$ cat src/rtl/distri_fifo.sv
// distri_fifo: synchronous FIFO built on a distributed (async-read) RAM.
// Full/empty come from wrap-bit pointers. Optional occupancy output level_o is
// enabled by defining DFIFO_LEVEL_EN.
// ENTRY_NUM must be a power of two and at least 2.

// distri_ram: register-array storage with synchronous write and combinational read.
module distri_ram #(
    parameter int unsigned ENTRY_NUM = 32,
    parameter int unsigned XLEN      = 32,
    parameter int unsigned AWDTH     = $clog2(ENTRY_NUM)
) (
    input  logic             clk_i,
    input  logic             we_i,
    input  logic [AWDTH-1:0] write_addr_i,
    input  logic [AWDTH-1:0] read_addr_i,
    input  logic [XLEN-1:0]  data_i,
    output logic [XLEN-1:0]  data_o
);

    logic [XLEN-1:0] r_mem [ENTRY_NUM];

    // Write port; contents are deliberately never reset.
    always_ff @(posedge clk_i) begin
        if (we_i) begin
            r_mem[write_addr_i] <= data_i;
        end
    end

    assign data_o = r_mem[read_addr_i];

endmodule

module distri_fifo #(
    parameter int unsigned ENTRY_NUM = 32,
    parameter int unsigned XLEN      = 32,
    parameter int unsigned AWDTH     = $clog2(ENTRY_NUM)
) (
    input  logic             clk_i,
    input  logic             rst_i,
    input  logic             flush_i,
    input  logic             s_valid_i,
    input  logic [XLEN-1:0]  s_data_i,
    output logic             s_ready_o,
    output logic             m_valid_o,
    output logic [XLEN-1:0]  m_data_o,
    input  logic             m_ready_i
`ifdef DFIFO_LEVEL_EN
    ,
    output logic [AWDTH:0]   level_o
`endif
);

    localparam logic [AWDTH:0] PtrOne = {{AWDTH{1'b0}}, 1'b1};

    // Pointers carry one extra wrap bit so full and empty are distinguishable.
    logic [AWDTH:0] r_wr_ptr;
    logic [AWDTH:0] r_rd_ptr;

    logic w_empty;
    logic w_full;
    logic w_push;
    logic w_pop;

    assign w_empty = (r_wr_ptr == r_rd_ptr);
    assign w_full  = (r_wr_ptr[AWDTH-1:0] == r_rd_ptr[AWDTH-1:0]) &&
                     (r_wr_ptr[AWDTH] != r_rd_ptr[AWDTH]);

    // Handshake outputs depend only on registered pointers.
    assign s_ready_o = !w_full;
    assign m_valid_o = !w_empty;

    assign w_push = s_valid_i && s_ready_o;
    assign w_pop  = m_valid_o && m_ready_i;

    // Pointer update; reset and flush both return to the empty state.
    always_ff @(posedge clk_i) begin
        if (rst_i || flush_i) begin
            r_wr_ptr <= '0;
            r_rd_ptr <= '0;
        end else begin
            if (w_push) begin
                r_wr_ptr <= r_wr_ptr + PtrOne;
            end
            if (w_pop) begin
                r_rd_ptr <= r_rd_ptr + PtrOne;
            end
        end
    end

    distri_ram #(
        .ENTRY_NUM (ENTRY_NUM),
        .XLEN      (XLEN),
        .AWDTH     (AWDTH)
    ) u_ram (
        .clk_i        (clk_i),
        .we_i         (w_push),
        .write_addr_i (r_wr_ptr[AWDTH-1:0]),
        .read_addr_i  (r_rd_ptr[AWDTH-1:0]),
        .data_i       (s_data_i),
        .data_o       (m_data_o)
    );

`ifdef DFIFO_LEVEL_EN
    logic [AWDTH:0] r_level;

    // Occupancy counter tracking push/pop; simultaneous push and pop cancel.
    always_ff @(posedge clk_i) begin
        if (rst_i || flush_i) begin
            r_level <= '0;
        end else begin
            case ({w_push, w_pop})
                2'b10:   r_level <= r_level + PtrOne;
                2'b01:   r_level <= r_level - PtrOne;
                default: r_level <= r_level;
            endcase
        end
    end

    assign level_o = r_level;
`endif

endmodule
$ cat config.mk
export PLATFORM = asap7
export DESIGN_NAME = distri_fifo
export DESIGN_NICKNAME = d
export VERILOG_FILES = /design/src/rtl/distri_fifo.sv
export SDC_FILE = /design/constraint.sdc
export NUM_CORES = 1
export LEC_CHECK = 0
export BUFFER_PORTS_ARGS = -buffer_cell BUFx2_ASAP7_75t_R
export CORE_MARGIN = 0.5
export CORE_UTILIZATION = 25
export CORNER = WC
export CTS_BUF_LIST = BUFx4_ASAP7_75t_R BUFx8_ASAP7_75t_R
export DETAILED_ROUTE_END_ITERATION = 16
export PLACE_DENSITY = 0.4
export SYNTH_ARGS = -nofsm -noshare
export SYNTH_HDL_FRONTEND = slang
export SYNTH_SLANG_ARGS = --single-unit
export TNS_END_PERCENT = 1
$ cat constraint.sdc
# times in ps, capacitances in fF
create_clock -name clk_i -period 470 [get_ports clk_i]
set_clock_uncertainty 10 [all_clocks]
set_input_delay 70.5 -clock clk_i [delete_from_list [all_inputs] [get_ports clk_i]]
set_output_delay 70.5 -clock clk_i [all_outputs]
set_load 0.5 [all_outputs]
$ cat asap7_excerpts/config.mk
# Excerpt of asap7/config.mk
# A value set with ?= is a default, which the design's own settings replace.
export DONT_USE_CELLS          = *x1p*_ASAP7* *xp*_ASAP7*
export DONT_USE_CELLS          += SDF* ICG*
export IO_PLACER_H             ?= M4
export IO_PLACER_V             ?= M5
export PLACE_DENSITY ?= 0.60
export MIN_ROUTING_LAYER       ?= M2
export MIN_CLK_ROUTING_LAYER   ?= M4
export MAX_ROUTING_LAYER       ?= M7
$ cat asap7_excerpts/tech.lef
# Excerpt of asap7/lef/asap7_tech_1x_201209.lef
LAYER M1
  TYPE ROUTING ;
  DIRECTION VERTICAL ;
  PITCH 0.036 ;
  WIDTH 0.018 ;
END M1
LAYER M2
  TYPE ROUTING ;
  DIRECTION HORIZONTAL ;
  WIDTH 0.018 ;
  PITCH 0.045 0.036 ;
END M2
LAYER M3
  TYPE ROUTING ;
  DIRECTION VERTICAL ;
  PITCH 0.036 ;
  WIDTH 0.018 ;
END M3
LAYER M4
  TYPE ROUTING ;
  DIRECTION HORIZONTAL ;
  PITCH 0.048 ;
  WIDTH 0.024 ;
END M4
LAYER M5
  TYPE ROUTING ;
  DIRECTION VERTICAL ;
  PITCH 0.048 ;
  WIDTH 0.024 ;
END M5
LAYER M6
  TYPE ROUTING ;
  DIRECTION HORIZONTAL ;
  PITCH 0.064 ;
  WIDTH 0.032 ;
END M6
LAYER M7
  TYPE ROUTING ;
  DIRECTION VERTICAL ;
  PITCH 0.064 ;
  WIDTH 0.032 ;
  TYPE ROUTING ;
  DIRECTION VERTICAL ;
END M7
# Excerpt of asap7/lef/asap7sc7p5t_28_R_1x_220121a.lef
SITE asap7sc7p5t
  CLASS CORE ;
  SIZE 0.054 BY 0.270 ;
END asap7sc7p5t
$ cat asap7_excerpts/setRC.tcl
# Excerpt of asap7/setRC.tcl
# kohm/um and fF/um, for estimates until the routed wires are extracted.
set_layer_rc -layer M2 -resistance 4.62311E-02 -capacitance 1.84542E-01
set_layer_rc -layer M3 -resistance 3.63251E-02 -capacitance 1.53955E-01
set_layer_rc -layer M4 -resistance 2.03083E-02 -capacitance 1.89434E-01
set_layer_rc -layer M5 -resistance 1.93005E-02 -capacitance 1.71593E-01
set_layer_rc -layer M6 -resistance 1.18619E-02 -capacitance 1.76146E-01
set_layer_rc -layer M7 -resistance 1.25311E-02 -capacitance 1.47030E-01
set_wire_rc -signal -resistance 3.23151E-02 -capacitance 1.73323E-01
set_wire_rc -clock -resistance 5.13971E-02 -capacitance 1.44549E-01
$ cat asap7_excerpts/cells.lib
/* An excerpt, not the whole library; the values are those that the flow read. Cells: for some kinds
   of gate, the type with the most instances after synthesis. It also covers part of the worst setup
   path after layout. Some of that path's arcs have their delay table, with only the index points
   near the path's slews and loads. Where several tables fit an arc's edges, the slowest sets its
   delay; tables that set no delay on this path are left out. Further tables are examples, with
   their first few index points only. Units and nominal conditions, the same in each file, are given
   once. Other cells, attributes and tables are omitted. */
/* asap7/lib/NLDM/asap7sc7p5t_AO_RVT_SS_nldm_211120.lib.gz */
library (asap7sc7p5t_AO_RVT_SS_nldm_211120) {
  delay_model : table_lookup;
  capacitive_load_unit (1,ff);
  leakage_power_unit : "1pW";
  time_unit : "1ps";
  voltage_unit : "1V";
  nom_temperature : 100;
  nom_voltage : 0.63;
  operating_conditions (PVT_0P63V_100C) {
    process : 1;
    temperature : 100;
    voltage : 0.63;
  }
  lu_table_template (delay_template_7x7_x1) {
    variable_1 : input_net_transition;
    variable_2 : total_output_net_capacitance;
  }
  cell (AO21x1_ASAP7_75t_R) {
    area : 0.08748;
    leakage_power () {
      value : 1595.57;
    }
    pin (Y) {
      direction : output;
      function : "(A1 * A2) + (B)";
    }
    pin (A1) {
      direction : input;
      capacitance : 0.514506;
    }
    pin (A2) {
      direction : input;
      capacitance : 0.528252;
    }
    pin (B) {
      direction : input;
      capacitance : 0.529141;
    }
  }
  cell (AO33x2_ASAP7_75t_R) {
    area : 0.1458;
    pin (Y) {
      direction : output;
      function : "(A1 * A2 * A3) + (B1 * B2 * B3)";
      timing () {
        related_pin : "A3";
        timing_sense : positive_unate;
        timing_type : combinational;
        when : "(A1 * A2 * B1 * B2 * !B3)";
        cell_fall (delay_template_7x7_x1) {
          index_1 ("5, 10, 20");
          index_2 ("1.44, 2.88, 5.76");
          values ( \
            "62.8762, 69.4562, 79.8095", \
            "64.4219, 71.0413, 81.3739", \
            "67.1486, 73.7626, 84.0869" \
          );
        }
      }
    }
    pin (A1) {
      direction : input;
      capacitance : 0.457158;
    }
    pin (A2) {
      direction : input;
      capacitance : 0.395074;
    }
    pin (A3) {
      direction : input;
      capacitance : 0.428775;
    }
    pin (B1) {
      direction : input;
      capacitance : 0.49015;
    }
    pin (B2) {
      direction : input;
      capacitance : 0.432394;
    }
    pin (B3) {
      direction : input;
      capacitance : 0.453133;
    }
  }
}
/* asap7/lib/NLDM/asap7sc7p5t_INVBUF_RVT_SS_nldm_220122.lib.gz */
library (asap7sc7p5t_INVBUF_RVT_SS_nldm_211120) {
  lu_table_template (delay_template_7x7_x1) {
    variable_1 : input_net_transition;
    variable_2 : total_output_net_capacitance;
  }
  cell (BUFx6f_ASAP7_75t_R) {
    area : 0.1458;
    pin (Y) {
      direction : output;
      function : "A";
      timing () {
        related_pin : "A";
        timing_sense : positive_unate;
        timing_type : combinational;
        cell_rise (delay_template_7x7_x1) {
          index_1 ("20, 40, 80");
          index_2 ("2.88, 5.76, 11.52");
          values ( \
            "26.0903, 29.8465, 36.5101", \
            "32.6793, 36.4116, 43.1712", \
            "41.9632, 45.89, 52.7456" \
          );
        }
      }
    }
    pin (A) {
      direction : input;
      capacitance : 1.11924;
    }
  }
  cell (INVx8_ASAP7_75t_R) {
    area : 0.1458;
    pin (Y) {
      direction : output;
      function : "!A";
      timing () {
        related_pin : "A";
        timing_sense : negative_unate;
        timing_type : combinational;
        cell_rise (delay_template_7x7_x1) {
          index_1 ("20, 40");
          index_2 ("11.52, 23.04");
          values ( \
            "19.7592, 29.1738", \
            "26.3341, 36.6759" \
          );
        }
      }
    }
    pin (A) {
      direction : input;
      capacitance : 4.27389;
    }
  }
}
/* asap7/lib/NLDM/asap7sc7p5t_OA_RVT_SS_nldm_211120.lib.gz */
library (asap7sc7p5t_OA_RVT_SS_nldm_211120) {
  lu_table_template (delay_template_7x7_x1) {
    variable_1 : input_net_transition;
    variable_2 : total_output_net_capacitance;
  }
  cell (OA21x2_ASAP7_75t_R) {
    area : 0.10206;
    pin (Y) {
      direction : output;
      function : "(A1 * B) + (A2 * B)";
      timing () {
        related_pin : "A2";
        timing_sense : positive_unate;
        timing_type : combinational;
        cell_fall (delay_template_7x7_x1) {
          index_1 ("20, 40");
          index_2 ("1.44, 2.88");
          values ( \
            "40.2472, 45.5464", \
            "46.4492, 51.7218" \
          );
        }
      }
    }
    pin (A1) {
      direction : input;
      capacitance : 0.513005;
    }
    pin (A2) {
      direction : input;
      capacitance : 0.542924;
    }
    pin (B) {
      direction : input;
      capacitance : 0.531608;
    }
  }
}
/* asap7/lib/NLDM/asap7sc7p5t_SEQ_RVT_SS_nldm_220123.lib */
library (asap7sc7p5t_SEQ_RVT_SS_nldm_220123) {
  lu_table_template (delay_template_7x7) {
    variable_1 : input_net_transition;
    variable_2 : total_output_net_capacitance;
  }
  power_lut_template (passive_power_template_7x1) {
    variable_1 : input_transition_time;
  }
  cell (DFFHQNx1_ASAP7_75t_R) {
    area : 0.2916;
    leakage_power () {
      value : 3148.24;
    }
    pin (QN) {
      direction : output;
      function : "IQN";
    }
    pin (CLK) {
      direction : input;
      capacitance : 0.446638;
      internal_power () {
        when : "(!D * !QN)";
        fall_power (passive_power_template_7x1) {
          index_1 ("5, 10, 20");
          values ( \
            "0.451302, 0.449199, 0.445102" \
          );
        }
      }
    }
    pin (D) {
      direction : input;
      capacitance : 0.524726;
    }
    ff (IQN,IQNN) {
      clocked_on : "CLK";
      next_state : "!D";
    }
  }
  cell (DFFHQNx3_ASAP7_75t_R) {
    area : 0.32076;
    pin (QN) {
      direction : output;
      function : "IQN";
      timing () {
        related_pin : "CLK";
        timing_sense : non_unate;
        timing_type : rising_edge;
        cell_fall (delay_template_7x7) {
          index_1 ("10, 20");
          index_2 ("1.44, 2.88, 5.76");
          values ( \
            "103.338, 111.086, 123.555", \
            "106.925, 114.678, 127.128" \
          );
        }
      }
    }
    pin (CLK) {
      direction : input;
      capacitance : 0.447474;
    }
    pin (D) {
      direction : input;
      capacitance : 0.52504;
    }
    ff (IQN,IQNN) {
      clocked_on : "CLK";
      next_state : "!D";
    }
  }
}
/* asap7/lib/NLDM/asap7sc7p5t_SIMPLE_RVT_SS_nldm_211120.lib.gz */
library (asap7sc7p5t_SIMPLE_RVT_SS_nldm_211120) {
  lu_table_template (delay_template_7x7_x1) {
    variable_1 : input_net_transition;
    variable_2 : total_output_net_capacitance;
  }
  power_lut_template (power_template_7x7_x1) {
    variable_1 : input_transition_time;
    variable_2 : total_output_net_capacitance;
  }
  cell (NAND2x1_ASAP7_75t_R) {
    area : 0.08748;
    leakage_power () {
      value : 1019.9;
    }
    pin (Y) {
      direction : output;
      function : "(!A) + (!B)";
      timing () {
        related_pin : "B";
        timing_sense : negative_unate;
        timing_type : combinational;
        cell_fall (delay_template_7x7_x1) {
          index_1 ("20, 40");
          index_2 ("0.72, 1.44");
          values ( \
            "13.6523, 17.3212", \
            "17.6222, 22.6604" \
          );
        }
      }
      internal_power () {
        related_pin : "B";
        rise_power (power_template_7x7_x1) {
          index_1 ("5, 10");
          index_2 ("0.72, 1.44, 2.88");
          values ( \
            "0.154834, 0.159677, 0.1632", \
            "0.148475, 0.154539, 0.158739" \
          );
        }
      }
    }
    pin (A) {
      direction : input;
      capacitance : 0.924899;
    }
    pin (B) {
      direction : input;
      capacitance : 0.924444;
    }
  }
  cell (OR4x1_ASAP7_75t_R) {
    area : 0.10206;
    pin (Y) {
      direction : output;
      function : "(A) + (B) + (C) + (D)";
      timing () {
        related_pin : "C";
        timing_sense : positive_unate;
        timing_type : combinational;
        cell_fall (delay_template_7x7_x1) {
          index_1 ("5, 10, 20");
          index_2 ("2.88, 5.76");
          values ( \
            "72.2673, 88.9718", \
            "73.2411, 89.9646", \
            "75.1061, 91.827" \
          );
        }
      }
    }
    pin (A) {
      direction : input;
      capacitance : 0.553988;
    }
    pin (B) {
      direction : input;
      capacitance : 0.50988;
    }
    pin (C) {
      direction : input;
      capacitance : 0.505853;
    }
    pin (D) {
      direction : input;
      capacitance : 0.524946;
    }
  }
}
---- After elaboration in Yosys (flattened, before gate mapping) ----
Memories as Yosys holds them, arrays and structs flattened. A register that Yosys moved wholly into a read port is not among the register bits.
Cells that the tools add are included.
storage, ports and cells
  register bits ........................... 12
  memory bits (writable) .................. 1024
  bits of input ports ..................... 37
  output and inout bits ................... 34
  word-level logic and storage cells ...... 18
  memories ................................ 1
cells by class
  add/subtract/negate cells ............... 2
  equality and inequality tests ........... 3
  muxes and demuxes ....................... 4
  reductions and logical operators ........ 6
memories
  memory       words  bits a word  read ports  clocked after memory_dff  wr ports  RTL line  source
  u_ram.r_mem  32     32           1           1                         1         20        logic [XLEN-1:0] r_mem [ENTRY_NUM];
operators by type and width
  operator                                      number
  adder 6 x 1 -> 6 bit (second input constant)  2
  two-way mux 5 bit                             2
  == test 6 bit                                 1
  == test 5 bit                                 1
  logical AND 1 bit                             3
  zero test 1 bit                               2
  two-way mux 1 bit                             2
  logical OR 1 bit                              1
  inequality test 1 bit                         1

---- Logic depth before layout (Yosys ltp) ----
  depth in word-level cells ............... 6
  depth in mapped cells ................... 9

---- By module ----
A second synthesis with hierarchy kept.
second synthesis, totals
  cell total of the unflattened synthesis .. 5295
  area, all modules ....................... 683.612 um^2
modules (own cells, without submodules)
  module       times used  cells an instance  area each (um^2)
  distri_ram   1           5220               673.786
  distri_fifo  1           75                 9.827

---- Worst setup path after synthesis ----
No wires, ideal clock.
  path kind ............................... reg-to-output
  from .................................... register with a tool-made name
  to ...................................... output port m_data_o[29]
  data arrival time ....................... 426.0 ps
  slack ................................... -36.5 ps
  stages on the path, launching flop included .. 9
  path through ............................ DFFHQNx1 -> BUFx2 -> BUFx3 -> BUFx2 -> BUFx2 -> NAND2x1 -> AO32x1 -> OA21x2 -> OR4x1
RTL lines
  item           RTL line  source
  end, declared  45        output logic [XLEN-1:0] m_data_o,

---- Use of the excerpt's cells after synthesis ----
instances and area
  library cell                   number  area (um^2)
  DFFHQNx1                       1041    303.556
  NAND2x1                        826     72.258
  AO21x1                         735     64.298
  OA21x2                         227     23.168
  AO33x2                         106     15.455
  BUFx6f                         49      7.144
  OR4x1                          46      4.695
  types not in the excerpt (24)  2554    227.827
  total                          5584    718.400

---- Cell delays on the worst setup path of the routed design ----
Loads are pin plus wire capacitance. Wire resistance can move a delay away from a plain table lookup.
start of the path
  path kind ............................... reg-to-output
  clock arrival at the launching flip-flop .. 166.4 ps
arc by arc
  library cell  arc      edges       wire delay to the input (ps)  slew at the input (ps)  fanout  output load (fF)  cell delay (ps)
  DFFHQNx3      CLK->QN  rise->fall  0.0                           19.3                    1       2.28              111.2
  BUFx12f       A->Y     fall->fall  0.2                           48.8                    8       18.98             44.2
  INVx8         A->Y     fall->rise  2.2                           28.6                    5       12.71             21.9
  BUFx12f       A->Y     rise->rise  5.0                           35.3                    10      16.93             33.9
  BUFx6f        A->Y     rise->rise  11.5                          47.0                    6       6.63              38.9
  NAND2x1       B->Y     rise->fall  0.5                           23.0                    1       0.50              13.1
  AO33x2        A3->Y    fall->fall  0.0                           14.9                    1       0.76              62.6
  OA21x2        A2->Y    fall->fall  0.1                           21.0                    1       0.57              37.3
  OR4x1         C->Y     fall->fall  0.0                           13.4                    1       4.93              84.6
  BUFx3         A->Y     fall->fall  2.7                           69.0                    1       0.65              42.7
at the end point
  data arrival time ....................... 679.1 ps
  required time ........................... 389.5 ps
  slack ................................... -289.6 ps

==> key figures <==
Logic synthesis
  – Syn_area_per_cell: 0.1287 µm²
  – Cell Area, Synth: 718.4 µm²
  – Distinct cells, synth: 31
  – Ys async rst share: 0
  – Seq cells post-synth: 1041
  – Yosys warns: 1
  – Sequential fraction of the synthesis area: 0.4225
  – Post-Syn Instances: 5584
  – Syn Nets: 5621
  – Synth Flop Type: DFFHQNx1

Worst setup path
  – Crit Path Category: register to primary output
  – Worst Setup End Kind: primary output
  – CP max-delay cell: DFFHQNx3
  – Buf/Inv on CP: 5
  – CP Cell Sequence: BUFx12f, INVx8, BUFx12f, BUFx6f, NAND2x1, AO33x2, OA21x2, OR4x1, BUFx3
  – CP dominant cell by count: BUFx12f
  – Crit path required time: 390 ps
  – WP data arrival: 679 ps
  – CP Launch Type: register
  – Crit path largest cell delay: 111 ps
  – RR Endpoint: u_ram.r_mem[8][8]
  – CP delay by family, top: buffers and inverters
  – R2R Path Start: r_rd_ptr[1]
  – Worst R2R Setup Slack: -75 ps
  – Reg2Reg Depth: 7
  – Max Fanout on Critical Path: 10

Clock tree
  – Clock transition at path regs: roughly 23 ps
  – CTS buffer count: 150
  – TritonCTS clock tree: built
  – Max Root-Sink Buffers: 4
  – Clock latency at the later pin of the worst-skew pair: around 170 ps
  – Sink Count: 1041
  – CTS root buf: BUFx8
  – H-tree levels: 4

Die
  – Starting density of the core: 0.2511
  – Die H: roughly 55 µm
  – I/O pin count: 71
  – Die area: 2982 µm²
  – Core Box Area: around 2900 µm²
  – Die W: 54.61 µm
  – Rows: 198

Min path
  – Hold EP: u_ram.r_mem[25][9]
  – Hold wc startpoint: s_data_i[9]
  – Tightest Hold Check Type: primary input to register
  – Hold Path Depth: 4

Finish
  – Final instance area: 801.0 µm²
  – # diodes: 0
  – Area growth from synthesis to layout: 11.50%
  – Commonest non-fill, non-tap cell in the layout: DFFHQNx1
  – Nets: slightly below 6k
  – Share of cells above drive strength 1: 0.2930
  – Most frequent cells in the layout: DFFHQNx1 (1039), NAND2x1 (826), AO21x1 (733), NOR2x1 (406), INVx1 (386)

Drt
  – DRC errors left: 0
  – Via count: 53.21k
  – Vias per std cell: 8.143
  – WL per Instance: 3.766 µm
  – Final WL: 24610 µm
  – Antenna-violating nets left: 0
  – Drt pass-1 iters: 5
  – Initial DRC Count: 1074

Global route
  – Gr usage total: 0.09582
  – Grt ovf: 0
  – First-pass GRT wire length: 33320 µm
  – Largest net degree at the start of global routing: 34
  – Number of global-route vias before repair: 45.70k

Pwr
  – Pwr/cell area: approximately 5600 nW/µm²
  – LEAKAGE: 11800 nW
  – Peak supply drop: 1729 µV

Flow run
  – Max-cap viol count: 0

Run status
  – Status: finished with violations
  – Violated checks: negative setup slack

Timing
  – Minimum clock period: 759.6 ps
  – Period utilization: 1.616
  – Relative slew slack: 0.2132
  – Final hold viol count: 0
  – Worst-Margin Slew: 251.8 ps
  – Final setup vio count: between 1k and 1.5k
  – Max Slew Vio Count: 0
  – Fin Setup TNS: -54364 ps
  – Max Clk Rate: 1.316 GHz
  – Unrepaired setup endpoints after global routing: true
  – Post-route worst setup slack: -289.6 ps

Placed design
  – Area after DPL: 746.2 µm²
  – Post-DP HPWL: 16240 µm
  – Gpl congestion: 0.5708
  – Port Buffers: 70
## where the power goes
part | internal (W) | switching, W | total, W
sequential | 0.00214 | 0.0000347 | 0.00218
clock | 0.00122 | 0.000796 | 0.00201
combinational | 0.000125 | 0.000132 | 0.000264
total | 0.00348 | 0.000962 | 0.00446
## worst register-to-register path, delay by kind of cell, from the launching register on
family          cells  stage delay (ps)
compound gates      2              117
xor+xnor            1               47
buf+inv             2              114
flops               1               89
simple gates        2              145
## how the worst max path moves through the flow
stage / endpoint / slack, ps / cells past startpoint
global placement: m_data_o[26] / -153 / 8
detailed placement: m_data_o[26] / -162 / 8
finish: m_data_o[22] / -290 / 9
CTS: m_data_o[22] / -299 / 9
global route: m_data_o[22] / -315 / 9
floorplan: u_ram.r_mem[13][9] / -25 / 9
## metal layers
layer / wire length [µm] / track usage / up-vias
M2: 10390 / 0.2308 / 31060
M1: - / - / 19370
M5: 557 / 0.01606 / 0
M7: 0 / 0 / -
M4: 1526 / 0.01639 / 376
M6: 0 / 0 / 0
M3: 12130 / 0.2008 / 2402
## repair_timing
action,4_1_cts,5_1_grt
gates resized for setup,185,51
setup endpoints to repair,1062,1072
endpoints found under the hold margin,779,0
gates cloned,3,2
hold buffers,46,0
setup buffers,5,4
pin swaps,68,61
## cell families after synthesis
logic type | after synthesis | synth area share
xor gates and xnor gates | 14 | 0.003125
DFF | 1041 | 0.4225
and+or+nand+nor | 1729 | 0.2127
AOI/OAI and AO/OA | 1842 | 0.2634
buffers and inverters | 958 | 0.09823
## metrics by stage
step	instances	worst slack (ps)	hold slack, ps	power, W	util
3_3_place_gp	6221	-153.1	86.80	0.002500	0.2608
4_1_cts	6528	-299.5	1.325	0.004483	0.2790
6_report	6534	-289.6	18.41	0.004455	0.2800
2_1_floorplan	5584	-24.50	84.63	0.002436	-
5_1_grt	6534	-315.4	2.453	0.004580	0.2800
3_5_place_dp	6221	-161.8	86.62	0.002500	0.2608
## cell type report
type	instances	area, µm²
clock buffers	243	38.36
well taps	596	17.38
flip-flops and latches	1041	303.6
fillers	13070	2060
repair buffers	670	78.94
multi-input cells	3585	344.8
repair inverters	1	0.1021
inverters	388	17.09
clock inverters	10	0.6853
## synthesized netlist by cell type, types with 37 or more instances
cell type	instances	area share
AO32x1	100	0.016
NOR2x1	408	0.050
AO21x1	735	0.090
DFFHQNx1	1041	0.42
BUFx6f	49	0.0099
AO21x2	312	0.044
BUFx3	84	0.010
OR4x1	46	0.0065
AND3x1	357	0.043
INVx1	387	0.024
AO33x2	106	0.022
BUFx2	395	0.040
BUFx12f	37	0.014
AND2x2	44	0.0054
OA21x2	227	0.032
AOI21x1	264	0.043
OA211x2	79	0.013
NAND2x1	826	0.10
## flip-flops by register name, indices dropped and copies added, names as in the netlist, named ones only
signal       flops
u_ram.r_mem   1024
r_rd_ptr         6
r_wr_ptr         6
No activity file was read; power rests on OpenSTA's default activity.
